**src/rtl/instr_fetch.sv**
```systemverilog
// instr_fetch: MIPS instruction fetch stage.
//   Holds the PC, issues word requests to instruction memory (req/gnt, in-order
//   responses) and buffers returned words, paired with their addresses, in a
//   small FIFO presented to decode with a valid/ready handshake. A redirect
//   reloads the PC, empties the FIFO and drops every response still in flight.
// Ports:
//   clk, rst                  clock, async active-high reset
//   imem_req/addr/gnt         request channel (addr word aligned)
//   imem_rvalid/rdata         in-order response channel
//   redirect_valid/pc         jump/branch taken pulse and target
//   id_valid/ready            FIFO head handshake toward decode
//   id_instr/pc/pc_plus4      head instruction, its address, address + 4
//   misaligned                registered pulse for a redirect target with [1:0] != 0
module instr_fetch #(
  parameter logic [31:0] RESET_PC = 32'h0000_0000,
  parameter int          DEPTH    = 2
) (
  input  logic        clk,
  input  logic        rst,
  output logic        imem_req,
  output logic [31:0] imem_addr,
  input  logic        imem_gnt,
  input  logic        imem_rvalid,
  input  logic [31:0] imem_rdata,
  input  logic        redirect_valid,
  input  logic [31:0] redirect_pc,
  output logic        id_valid,
  input  logic        id_ready,
  output logic [31:0] id_instr,
  output logic [31:0] id_pc,
  output logic [31:0] id_pc_plus4,
  output logic        misaligned
);
  localparam int AW = $clog2(DEPTH);
  localparam int CW = AW + 1;

  typedef enum logic [1:0] {IDLE, FETCH, FLUSH} state_t;
  typedef struct packed {
    logic [31:0] instr;
    logic [31:0] pc;
  } fetch_ent_t;

  state_t          state_q, state_d;
  logic [31:0]     pc_q;
  logic            pend_q;     // request up and not yet granted
  logic            kill_q;     // the pending request predates a redirect
  logic [31:0]     hold_q;     // address held while a request waits for grant
  logic [CW-1:0]   outst_q, outst_d;
  logic [CW-1:0]   discard_q, discard_d;
  logic [CW-1:0]   count_q, count_d;
  logic [AW-1:0]   rd_ptr, wr_ptr, aq_rd, aq_wr;
  logic            mis_q;
  fetch_ent_t      fifo [DEPTH];
  logic [31:0]     aq   [DEPTH];

  logic            credit, gnt_fire, rsp_fire, push, pop;
  logic [CW:0]     inflight;
  fetch_ent_t      head;

  // Popping does not return credit in the same cycle.
  assign inflight  = {1'b0, outst_q} + {1'b0, count_q};
  assign credit    = inflight < (CW+1)'(DEPTH);
  assign imem_req  = pend_q | ((state_q == FETCH) & credit);
  assign imem_addr = pend_q ? hold_q : pc_q;
  assign gnt_fire  = imem_req & imem_gnt;
  // A response with nothing outstanding is ignored.
  assign rsp_fire  = imem_rvalid & (outst_q != '0);
  assign push      = rsp_fire & ~redirect_valid & (discard_q == '0);
  assign pop       = id_valid & id_ready;

  assign id_valid    = (count_q != '0);
  assign head        = fifo[rd_ptr];
  assign id_instr    = id_valid ? head.instr : '0;
  assign id_pc       = id_valid ? head.pc    : '0;
  assign id_pc_plus4 = id_pc + 32'd4;
  assign misaligned  = mis_q;

  always_comb begin
    outst_d = outst_q + CW'(gnt_fire) - CW'(rsp_fire);
    count_d = count_q + CW'(push) - CW'(pop);
    // Every in-flight response is stale after a redirect; a killed pending
    // request joins the discard count only once it is actually granted.
    if (redirect_valid)
      discard_d = outst_d;
    else
      discard_d = discard_q - CW'(rsp_fire && (discard_q != '0))
                            + CW'(gnt_fire && kill_q);
    state_d = state_q;
    case (state_q)
      IDLE:    state_d = FETCH;
      FETCH:   if (redirect_valid && (discard_d != '0)) state_d = FLUSH;
      FLUSH:   if (discard_d == '0) state_d = FETCH;
      default: state_d = IDLE;
    endcase
  end

  always_ff @(posedge clk or posedge rst) begin
    if (rst) begin
      state_q   <= IDLE;
      pc_q      <= RESET_PC;
      pend_q    <= 1'b0;
      kill_q    <= 1'b0;
      hold_q    <= RESET_PC;
      outst_q   <= '0;
      discard_q <= '0;
      count_q   <= '0;
      rd_ptr    <= '0;
      wr_ptr    <= '0;
      aq_rd     <= '0;
      aq_wr     <= '0;
      mis_q     <= 1'b0;
    end else begin
      state_q   <= state_d;
      outst_q   <= outst_d;
      discard_q <= discard_d;
      mis_q     <= redirect_valid && (redirect_pc[1:0] != 2'b00);
      pend_q    <= imem_req & ~imem_gnt;
      if (imem_req && !imem_gnt) hold_q <= imem_addr;

      // A killed pending request was issued from the old stream, so its
      // grant must not advance the already-redirected PC.
      if (redirect_valid)       pc_q <= {redirect_pc[31:2], 2'b00};
      else if (gnt_fire && !kill_q) pc_q <= pc_q + 32'd4;

      if (redirect_valid) kill_q <= imem_req & ~imem_gnt;
      else if (gnt_fire)  kill_q <= 1'b0;

      // Address queue tracks every in-flight request, stale or not.
      if (gnt_fire) aq_wr <= aq_wr + AW'(1);
      if (rsp_fire) aq_rd <= aq_rd + AW'(1);

      if (redirect_valid) begin
        count_q <= '0;
        rd_ptr  <= '0;
        wr_ptr  <= '0;
      end else begin
        count_q <= count_d;
        if (push) wr_ptr <= wr_ptr + AW'(1);
        if (pop)  rd_ptr <= rd_ptr + AW'(1);
      end
    end
  end

  // Storage needs no reset: the outputs are masked while the FIFO is empty.
  always_ff @(posedge clk) begin
    if (gnt_fire) aq[aq_wr] <= imem_addr;
    if (push)     fifo[wr_ptr] <= '{instr: imem_rdata, pc: aq[aq_rd]};
  end

  a_no_orphan_rsp: assert property (@(posedge clk) disable iff (rst)
    imem_rvalid |-> (outst_q != '0));

endmodule

```
**config.mk**
```make
export PLATFORM = asap7
export DESIGN_NAME = instr_fetch
export DESIGN_NICKNAME = d
export VERILOG_FILES = /design/src/rtl/instr_fetch.sv
export SDC_FILE = /design/constraint.sdc
export NUM_CORES = 1
export LEC_CHECK = 0
export ABC_AREA = 1
export BUFFER_PORTS_ARGS = -buffer_cell BUFx2_ASAP7_75t_R
export CAP_MARGIN = 0
export CORE_MARGIN = 3
export CORE_UTILIZATION = 50
export CORNER = BC
export CTS_CLUSTER_DIAMETER = 20
export DETAILED_ROUTE_END_ITERATION = 10
export GPL_TIMING_DRIVEN = 0
export PLACE_DENSITY = 0.83
export SLEW_MARGIN = 0
export SYNTH_ARGS = -nofsm -noshare
export SYNTH_HDL_FRONTEND = slang
export SYNTH_SLANG_ARGS = --single-unit
```
**constraint.sdc**
```tcl
# times in ps, capacitances in fF
create_clock -name clk -period 297 [get_ports clk]
set_input_delay 59.4 -clock clk [delete_from_list [all_inputs] [get_ports clk]]
set_output_delay 59.4 -clock clk [all_outputs]
set_load 1 [all_outputs]
```
== Word-level counts from Yosys, hierarchy flattened ==
Memories as Yosys holds them, arrays and structs flattened.
Index checks and enable logic that the tools add are counted.
Storage, ports and cells
  output and inout port bits: 131
  memory bits (writable): 192
  logic and storage cells: 84
  flip-flop bits (word level): 79
  input bits: 70
  memories kept: 2
Memories
  fifo: words 2, bits a word 64, read ports 1, clocked after memory_dff 0, wr ports 1, RTL line 53  | fetch_ent_t fifo [DEPTH];
  aq: words 2, bits a word 32, read ports 1, clocked after memory_dff 0, wr ports 1, RTL line 54  | logic [31:0] aq [DEPTH];
Operators by class
  multiplexer cells: 20
  bitwise logic cells: 10
  add/subtract/negate cells: 13
  reduce and logical (&&, ||, !) cells: 21
  equal/unequal tests: 4
  magnitude comparators: 1
Operators by type and width (number)
  two-way mux 32 bit: 5
  adder 32 x 3 -> 32 bit, second input constant: 2
  nonzero test 2 bit: 9
  two-way mux 1 bit: 10
  two-way mux 2 bit: 4
  AND 1 bit: 7
  adder 2 x 1 -> 2 bit: 3
  logical AND 1 bit: 6
  zero test 2 bit: 3
  one-hot mux 2 bit (3 select lines): 1
  subtractor 2 x 1 -> 2 bit: 3
  adder 1 bit, second input constant: 4
  adder 2 x 2 -> 3 bit: 1
  less-than comparator 3 x 2 -> 1 bit, second input constant: 1
  equality test 2 x 1 -> 1 bit, second input constant: 1
  equality test 2 bit, second input constant: 1
  zero test 1 bit: 2
  != test 2 x 1 -> 1 bit, second input constant: 1
  != test 2 bit, second input constant: 1
  NOT 1 bit: 2
  AND reduction 2 bit: 1
  OR 1 bit: 1

== Depth between registers and ports, before layout ==
Gate-level depths: netlist of the first run.
  word-level depth: 12
  gate-level depth with buffers: 12

== Worst setup path before layout of the first run ==
Ideal clock, no wire load.
  path kind: flip-flop to output port
  start point: reg rd_ptr
  end point: out id_pc_plus4[29]
  arrival time: 247.8 ps
  setup slack: -10.2 ps
  path buffers: 1
  cell stages (with the launch flop): 12
  path through: DFFASRHQNx1 INVx1 BUFx3 NAND2x1 NAND3x1 NOR2x1 NAND3x2 NOR3x2 NAND3x2 NOR3x2 NAND2x1 XNOR2x2
Between the ends
  word-level cells in the longest chain between the ends: 3
RTL lines
  start, declared: RTL line 51  | logic [AW-1:0] rd_ptr, wr_ptr, aq_rd, aq_wr;
  start signal, assigned: RTL line 139  | if (pop) rd_ptr <= rd_ptr + AW'(1);
  memory (2 x 64 bit)
  two-way mux 32 bit: RTL line 74  | assign id_pc = id_valid ? head.pc : '0;
  adder 32 x 3 -> 32 bit: RTL line 75  | assign id_pc_plus4 = id_pc + 32'd4;
  end, declared: RTL line 31  | output logic [31:0] id_pc_plus4,
No other way between the ends.

== Worst setup path after layout of the first run ==
  start point: reg rd_ptr
  end point: out id_pc_plus4[26]
The elaborated chain is that of the path after synthesis.

==> impl_metrics.tcl, run 1 <==
set metrics [dict create \
    die_w_um 25.9 \
    gr-total-overflow 0 \
    synth_xor_xnor_area_share_pct 2.44 \
    rows 72 \
    end_kind "output port" \
    setup_violations 80 \
    insertion_delay_ps 78 \
    syn_area_um2 198 \
    clockRootBuffer "BUFx4" \
    cts-buffers-inserted 31 \
    worstSetupPathType "flip-flop to output port" \
    htree_num_levels 1 \
    hold_viol_final 0 \
    p_leak_nw 142 \
    arrival_ps 338 \
    seq_area_um2 85.2 \
    via_count 14744 \
    clkTransAtPathRegs_ps 13 \
    setup_slack_ps -100 \
    critical_path.startpoint_type "flip-flop" \
    p_clk_share_pct 15.0 \
    grt_max_degree 40 \
    synth_compound_area_share_pct 26.0 \
    first_global_vias 13428 \
    synthFlopType "DFFHQNx1" \
    dieArea_um2 672 \
    post_synth_fa_ha_maj_area_fraction_pct 0 \
    antenna_left 0 \
    max_cap_violations 0 \
    rr_startpoint "count_q[1]" \
    gp_congestion 0.552 \
    synthArstFlopShare_pct 28.6 \
    syn_to_final_growth_pct 22.7 \
    pwr-share-seq_pct 35.3 \
    ioPinCount 201 \
    n_antenna_cell 0 \
    r2r_slack_ps 12 \
    min_period_over_period_pct 134 \
    clock-skew-final_ps 6.74 \
    wl_m3_um 2320 \
    synth_comb_area_leader "compound AO/OA/AOI/OAI gates" \
    whs_path_depth 4 \
    drive_gt1_share_pct 30.1 \
    yosysTopAreaCellShare_pct 28.2 \
    initial_core_util_pct 51.4 \
    cp.required_ps 238 \
    dr.pass1.iters 4 \
    slew_headroom_pct 79.4 \
    post-route-min-period_ps 397 \
    yosysSeqAreaShare_pct 42.9 \
    p_int_mw 5.34 \
    cts_max_path_buffers 3 \
    syn_area_per_cell_um2 0.130 \
    p_sw_mw 3.10 \
    n_fill_cell 1923 \
    p_sw_share_pct 36.7 \
    synth_seq_cells 269 \
    fmax_mhz 2520 \
    p_comb_share_pct 49.7 \
    io_buffers 199 \
    wl_m4_um 602 \
    total_power_mw 8.44 \
    violations "setup timing" \
    drcViolationCount 0 \
    synth-simple-area-share_pct 21.4 \
    multi_input_area_um2 99.5 \
    synth_cells 1529 \
    placed_area_um2 221 \
    final_area_um2 243 \
    status "finished, violations left" \
    rsz0062_at_grt "true" \
    dp_hpwl_um 3680 \
    layout.nets 2011 \
    ys_types 34 \
    peakVddDrop_mv 10.8 \
    drt_iter0_drc 242 \
    final_util_pct 63.0 \
    grt_util_all_layers_pct 8.26 \
    coreArea_um2 386 \
    p_per_area_nw_per_um2 34700 \
    wl_um 4830 \
    worstMarginPinSlew_ps 65.9 \
    yosys_warnings 1 \
    drt-vias-per-instance 6.99 \
    reg2reg_depth 11 \
    grt_pass1_wl_um 7270 \
    synth_area_leaders "DFFHQNx1 28%, AO21x1 17%, DFFASRHQNx1 15%" \
    final_max_slew_viol_count 0 \
    timing.critical_path.fanout_max 6 \
    min-delay-start "redirect_pc[17]" \
    clock_sinks 269 \
    wl_m2_um 1720 \
    cts_tree "done" \
    die_h_um 25.9 \
    synth_area_leader_cell "DFFHQNx1" \
    worst_hold_path_type "primary input to flip-flop" \
    routedWlPerCell_um 2.29 \
    crit_start "rd_ptr" \
]
[final cells by class]
cell class	instances	area share, %
Tap cell	144	1.73
Inverter	104	1.90
Multi-Input combinational cell	1023	40.9
Buffer	128	4.78
Clock buffer	49	3.48
Sequential cell	269	35.0
Tie cell	77	1.38
Timing Repair Buffer	307	10.6
Clock inverter	7	0.204
[power groups by stage]
| stage | registers [mW] | logic (mW) | clock network, mW |
|---|---|---|---|
| 2_1_floorplan | 2.97 | 3.11 | 0 |
| 3_3_place_gp | 3.00 | 3.82 | 0 |
| 3_5_place_dp | 3.01 | 3.87 | 0 |
| 5_1_grt | 3.01 | 4.39 | 1.32 |
| 4_1_cts | 2.97 | 4.04 | 1.27 |
| 6_report | 2.98 | 4.19 | 1.27 |
[cell usage in the layout, fill, tap and decap left out, types with 62 or more instances in the layout]
master,count
BUFx2,312
DFFHQNx1,192
DFFASRHQNx1,77
INVx1,100
NOR2x1,284
NAND2x1,62
AOI21x1,89
AO21x1,377
TIEHIx1,77
BUFx3,81
[metrics by stage]
step / worst slack (ps) / hold WS, ps / cells / setup TNS [ps]
4_1_cts: -104 / 0.199 / 2084 / -4240
3_3_place_gp: -47.3 / 37.3 / 1948 / -537
6_report: -100 / 6.30 / 2108 / -3535
5_1_grt: -116 / 1.99 / 2108 / -4625
2_1_floorplan: -8.25 / 36.2 / 1605 / -26.6
3_5_place_dp: -49.6 / 37.8 / 1950 / -586
[critical path, cell delays in order (launching register included)]
cell         delay, ps
DFFASRHQNx1         54
INVx2               13
BUFx6f              17
NAND2x2              8
NAND3x1             12
NOR2x1              19
NAND3x2             19
NOR3x2              19
NAND3x2             25
BUFx6f              19
NOR3x2              11
XOR2x2              28
BUFx3               12
[synth_stat cells (4+ instances only)]
cell,count
AO21x1,378
NOR2x1,287
DFFHQNx1,192
BUFx2,126
INVx1,104
AOI21x1,89
DFFASRHQNx1,77
NAND2x1,65
AND3x1,44
OAI21x1,42
XOR2x2,21
AND2x2,20
OA21x2,16
NAND3x1,12
OR2x2,7
XNOR2x2,7
AOI22x1,5
AND4x1,4
NOR3x1,4
OR4x1,4
[worst paths after layout]
path / end
min reg2reg: hold_q[1]
max: id_pc_plus4[26]
min in group asynchronous: misaligned
min: pc_q[17]
max reg2reg: pc_q[14]
max in group asynchronous: hold_q[4]
[metal layers]
layer / vias to the layer above / GRT usage (%)
M1: 5737 / -
M2: 7985 / 18.5
M3: 882 / 16.7
M4: 138 / 2.72
M5: 2 / 2.11
M6: 0 / 0
M7: - / 0
[sequential cells by signal, indices dropped and copies added (netlist names)]
| register | count |
|---|---|
| pc_q | 30 |
| wr_ptr | 1 |
| aq_rd | 1 |
| rd_ptr | 1 |
| hold_q | 32 |
| outst_q | 2 |
| aq | 64 |
| kill_q | 1 |
| discard_q | 2 |
| aq_wr | 1 |
| misaligned | 1 |
| state_q | 2 |
| count_q | 2 |
| fifo | 128 |
| pend_q | 1 |
[timing repair]
action / in CTS / in global routing
pin swaps: 17 / 15
endpoints found under the hold margin: 94 / 5
hold buffers: 50 / 5
gates cloned: 1 / 1
gates resized for setup: 79 / 84
endpoints found under the setup margin: 120 / 120
setup buffers: 27 / 26
[cell families after synthesis]
family / Yosys count
AOI/OAI and AO/OA: 536
buffers and inverters: 236
other: 1
DFF: 269
xor gates and xnor gates: 30
and+or+nand+nor: 457
No activity file was read; power rests on OpenSTA's default activity.
==> inputs of run 2 (changes only) <==
==> constraint.sdc (replaced) <==
# times in ps, capacitances in fF
create_clock -name clk -period 297 [get_ports clk]
set_input_delay 29.7 -clock clk [delete_from_list [all_inputs] [get_ports clk]]
set_output_delay 29.7 -clock clk [all_outputs]
set_load 1 [all_outputs]
==> run 2 against run 1 <==
The flow still finishes with violations (setup timing). Clock power shrank 9%. Final area grew 4.5%. Fmax grew 8.1%. Sequential power is essentially flat. Count of clock-buffer cells in the layout grew 1. Worst setup slack gained 30 ps. Critical path depth is the same.
==> impl_metrics.tcl, run 2 (synthesis gave the netlist of run 1 again) <==
set metrics [dict create \
    p_per_area_nw_per_um2 33000 \
    routedWlPerCell_um 2.21 \
    worstSetupPathType "flip-flop to output port" \
    antenna_left 0 \
    final_cell_mix "564 x BUFx2, 378 x AO21x1, 285 x NOR2x1" \
    setup_slack_ps -70.7 \
    clock-skew-final_ps 7.47 \
    seq_area_um2 85.2 \
    drt_iter0_drc 268 \
    n_antenna_cell 0 \
    cp.required_ps 267 \
    end_kind "output port" \
    crit_path_top_delay_cell "DFFASRHQNx1" \
    peakVddDrop_mv 8.59 \
    clock_sinks 269 \
    cts_tree "done" \
    r2r_slack_ps 11 \
    worstMarginPinSlew_ps 60.7 \
    status "finished, violations left" \
    path_depth 12 \
    whs_path_depth 5 \
    slew_headroom_pct 81.0 \
    io_buffers 199 \
    insertion_delay_ps 79 \
    htree_num_levels 1 \
    min-delay-start "imem_rdata[25]" \
    cp_num_buf_inv 4 \
    n_fill_cell 1847 \
    largest-register "fifo" \
    gp_congestion 0.556 \
    die_h_um 25.9 \
    arrival_ps 338 \
    final_util_pct 65.8 \
    ioPinCount 201 \
    cts-buffers-inserted 31 \
    dr.pass1.iters 4 \
    coreArea_um2 386 \
    violations "setup timing" \
    worst_hold_path_type "primary input to flip-flop" \
    slowest_delay_ps 52 \
    dieArea_um2 672 \
    drcViolationCount 0 \
    initial_core_util_pct 51.4 \
    rows 72 \
    cts_max_path_buffers 3 \
    layout.nets 2216 \
    reg2reg_to "pc_q[27]" \
    reg2reg_depth 13 \
    min_period_over_period_pct 124 \
    dp_hpwl_um 3700 \
    syn_to_final_growth_pct 28.2 \
    gr-total-overflow 0 \
    die_w_um 25.9 \
    rsz0062_at_grt "true" \
    wl_um 5110 \
    drive_gt1_share_pct 36.8 \
    whs_endpoint "fifo[0][57]" \
    multi_input_area_um2 99.3 \
    grt_max_degree 40 \
    clkTransAtPathRegs_ps 12 \
    first_global_vias 14685 \
    p_leak_nw 144 \
    grt_util_all_layers_pct 8.79 \
    drt-vias-per-instance 6.78 \
    top_regs "fifo (128), aq (64), hold_q (32)" \
    via_count 15701 \
    layout_commonest_cell "BUFx2" \
    clockRootBuffer "BUFx4" \
    timing.critical_path.fanout_max 5 \
    pre_cts_ws_ps -18.1 \
    final_max_slew_viol_count 0 \
    max_cap_violations 0 \
    largest_reg_flops 128 \
    crit_family "simple AND/OR/NAND/NOR gates" \
    rr_startpoint "count_q[1]" \
    post-route-min-period_ps 368 \
    setup_violations 58 \
    hold_viol_final 0 \
    fmax_mhz 2720 \
    grt_pass1_wl_um 7770 \
    critical_path.startpoint_type "flip-flop" \
    crit_chain "INVx2 > BUFx6f > NAND2x2 > NAND3x1 > NOR2x1 > NAND3x2 > NOR3x2 > NAND3x2 > BUFx6f > NOR3x2 > XOR2x2 > BUFx3" \
]
run 2: worst max path at each step:
stage	from	to
global placement	rd_ptr	id_pc_plus4[29]
finish	rd_ptr	id_pc_plus4[26]
CTS	rd_ptr	id_pc_plus4[26]
floorplan	rd_ptr	id_pc_plus4[29]
detailed placement	rd_ptr	id_pc_plus4[29]
global route	rd_ptr	id_pc_plus4[29]
run 2: area by class of cell:
| cell class | count | share of cell area, % |
|---|---|---|
| Multi-Input combinational cell | 1023 | 39.1 |
| Sequential cell | 269 | 33.5 |
| Timing Repair Buffer | 508 | 15.3 |
| Buffer | 132 | 4.20 |
| Clock buffer | 50 | 2.96 |
| Inverter | 104 | 1.82 |
| Tap cell | 144 | 1.65 |
| Tie cell | 77 | 1.32 |
| Clock inverter | 8 | 0.224 |
run 2: what timing repair did:
action / CTS / global route
setup endpoints to repair: 79 / 104
hold endpoints to repair: 179 / 11
hold buffers: 256 / 11
setup buffers: 14 / 25
pin swaps: 14 / 6
gates resized for setup: 45 / 34
cloned: 1 / 0
run 2: metrics by stage:
| stage | instance area, um^2 | hold slack (ps) | std cells | setup TNS (ps) | power (mW) |
|---|---|---|---|---|---|
| 2_1_floorplan | 202 | 31.4 | 1605 | 0 | 6.07 |
| 3_3_place_gp | 220 | 37.3 | 1948 | -81.2 | 6.82 |
| 3_5_place_dp | 221 | 29.5 | 1950 | -92.2 | 6.88 |
| 4_1_cts | 250 | 0.0769 | 2279 | -1800 | 8.28 |
| 5_1_grt | 254 | -0.465 | 2315 | -2464 | 8.69 |
| 6_report | 254 | 4.07 | 2315 | -1725 | 8.40 |
run 2: where the power goes:
part | internal, mW | switching (mW) | leakage [nW] | total (mW)
logic | 2.14 | 2.13 | 99.6 | 4.27
clock network | 0.641 | 0.511 | 6.71 | 1.15
registers | 2.47 | 0.503 | 37.9 | 2.98
run 2: tightest hold or removal path, delay by kind of cell:
kind / cells / cell delay, ps
compound gates: 1 / 15
buf+inv: 4 / 47
run 2: routing by layer:
layer  vias up  global-route usage [%]  wire length (um)
M1        6150                       -                 -
M2        8429                    19.0              1710
M3         961                    18.5              2560
M4         157                    2.86               665
M5           4                    2.11               177
M6           0                       0                 1
M7           -                       0                 0
==> inputs of run 3 (changes only) <==
- ABC_AREA: 1 -> 0
- CORE_MARGIN: 3 -> unset
==> run 3 against run 2 <==
The flow still finishes with violations (setup timing). Combinational power is 11% lower. Synthesized cell count is 0.46% higher. Worst setup slack better by 15 ps. Routed wire length is 5.9% higher. Die area is 28% lower. Sequential power is 2% higher. Clock power is 6% higher. Fmax is 4.3% higher. Core utilization is 0.54 points lower. Highest routed layer is now M5.
==> impl_metrics.tcl, run 3 <==
set metrics [dict create \
    cp.required_ps 267 \
    htree_num_levels 1 \
    final_cells 2277 \
    violations "setup timing" \
    setup_slack_ps -55.5 \
    reg2reg_depth 7 \
    wl_um 5410 \
    yosysTopAreaCellShare_pct 28.0 \
    dieArea_um2 484 \
    n_fill_cell 1697 \
    n_antenna_cell 0 \
    slew_headroom_pct 57.3 \
    critical_path.startpoint_type "flip-flop" \
    insertion_delay_ps 78 \
    dr.pass1.iters 4 \
    worstSetupPathType "flip-flop to output port" \
    drcViolationCount 0 \
    synth_cells 1536 \
    rsz0062_at_grt "true" \
    peakVddDrop_mv 8.99 \
    syn_area_per_cell_um2 0.130 \
    arrival_ps 323 \
    dpl.cell_count 1959 \
    yosys_warnings 1 \
    r2r_slack_ps 8 \
    layout_commonest_cell "BUFx2" \
    io_buffers 200 \
    multi_input_area_um2 99.1 \
    routedWlPerCell_um 2.38 \
    synth_seq_cells 269 \
    p_per_area_nw_per_um2 31500 \
    synthArstFlopShare_pct 28.6 \
    die_w_um 22.0 \
    cts-buffers-inserted 31 \
    post-route-min-period_ps 353 \
    clkTransAtPathRegs_ps 13 \
    yosysSeqAreaShare_pct 42.6 \
    syn_area_um2 200 \
    first_global_vias 15115 \
    final_max_slew_viol_count 0 \
    cts_max_path_buffers 3 \
    ys_types 41 \
    antenna_left 0 \
    hold_slack_ps 0.312 \
    top_regs "fifo (128), aq (64), hold_q (32)" \
    dp_hpwl_um 3400 \
    drive_gt1_share_pct 43.1 \
    synth_area_leaders "DFFHQNx1 28%, DFFASRHQNx1 15%, AO21x1 11%" \
    grt_util_all_layers_pct 12.5 \
    status "finished, violations left" \
    worst_hold_path_type "primary input to asynchronous set/reset pin" \
    yosysMostFrequentCell "AO21x1" \
    cts_tree "done" \
    reg2reg_to "pc_q[27]" \
    p_leak_nw 159 \
    setup_violations 43 \
    wl_m3_um 2810 \
    drt_iter0_drc 314 \
    coreArea_um2 393 \
    timing.critical_path.fanout_max 5 \
    synthFlopType "DFFHQNx1" \
    largest-register "fifo" \
    largest_reg_flops 128 \
    final_util_pct 65.3 \
    die_h_um 22.0 \
    synth_area_leader_cell "DFFHQNx1" \
    clockRootBuffer "BUFx4" \
    final_cell_mix "478 x BUFx2, 249 x AO21x1, 237 x NOR2x1" \
    rr_startpoint "pc_q[2]" \
    worstMarginPinSlew_ps 137 \
    clock-skew-final_ps 6.77 \
    gr-total-overflow 0 \
    max_cap_violations 0 \
    ioPinCount 201 \
    layout.nets 2177 \
    clock_sinks 269 \
    rows 73 \
    end_kind "output port" \
    gp_congestion 0.563 \
    hold_viol_final 0 \
    min_period_over_period_pct 119 \
    total_power_mw 8.07 \
    seq_area_um2 85.2 \
    synth_common_cells "249 x AO21x1, 238 x NOR2x1, 192 x DFFHQNx1, 130 x INVx1, 125 x NAND2x1" \
    grt_pass1_wl_um 7840 \
    drt-vias-per-instance 7.28 \
    syn_to_final_growth_pct 28.3 \
    via_count 16567 \
    wl_m2_um 1730 \
    grt_max_degree 43 \
    initial_core_util_pct 50.9 \
    fmax_mhz 2840 \
    wl_m4_um 716 \
]
==> run 3: per-layer routing <==
metal / GRT usage, % / vias to the layer above / share of wire, %
M6: 0 / 0 / 0
M3: 27.5 / 1377 / 52
M7: 0 / - / 0
M1: - / 6099 / -
M5: 2.39 / 0 / 2.7
M4: 3.12 / 165 / 13
M2: 27.3 / 8926 / 32
==> run 3: stage by stage <==
step           instance area, um^2  worst slack, ps  TNS [ps]
2_1_floorplan                  203             33.0         0
3_3_place_gp                   222            -6.16     -19.8
3_5_place_dp                   222            -7.14     -33.5
4_1_cts                        253            -53.6     -1140
5_1_grt                        256            -65.8     -1778
6_report                       256            -55.5     -1327
==> run 3: repair_timing <==
item / CTS / global route
resized for setup: 103 / 70
hold buffers: 240 / 6
setup buffers: 21 / 6
endpoints found under the setup margin: 87 / 79
pin swaps: 37 / 25
gates cloned: 5 / 3
endpoints found under the hold margin: 134 / 6
==> run 3: worst max path at each step <==
stage               startpoint              end
floorplan               rd_ptr  id_pc_plus4[31]
global placement        rd_ptr  id_pc_plus4[31]
detailed placement      rd_ptr  id_pc_plus4[31]
CTS                 count_q[1]  id_pc_plus4[29]
global route        count_q[1]  id_pc_plus4[19]
finish              count_q[1]  id_pc_plus4[20]
==> run 3: power breakdown <==
group,internal [mW],switching [mW]
combinational,2.03,1.80
sequential,2.48,0.550
clock,0.711,0.504
==> run 3: worst max-delay path, cell delays in order, from the launching register on <==
cell and delay [ps]:
DFFASRHQNx1 43, BUFx6f 16, NAND2x2 15, BUFx6f 18
OA211x2 23, AND5x2 37, AND3x2 31, AND4x1 28
XOR2x1 17, BUFx2 15
==> run 3: layout make-up <==
class                      count  area share (%)
clock inverter                 5           0.125
tie                           77            1.31
tap                          146            1.66
sequential                   269            33.2
multi-input combinational    992            38.6
buffer                       124            4.90
timing repair buffer         482            14.7
clock buffer                  52            3.21
inverter                     130            2.25
==> run 3: cell families (layout without fill, tap and decap cells) <==
| family | Yosys count | in the layout | synth area share (%) |
|---|---|---|---|
| AND/OR/NAND/NOR | 492 | 492 | 22.3 |
| AO/OA/AOI/OAI | 460 | 460 | 23.3 |
| buffers and inverters | 274 | 793 | 8.53 |
| flip-flops | 269 | 269 | 42.6 |
| XOR/XNOR | 40 | 40 | 3.27 |
| other | 1 | 77 | 0.0219 |
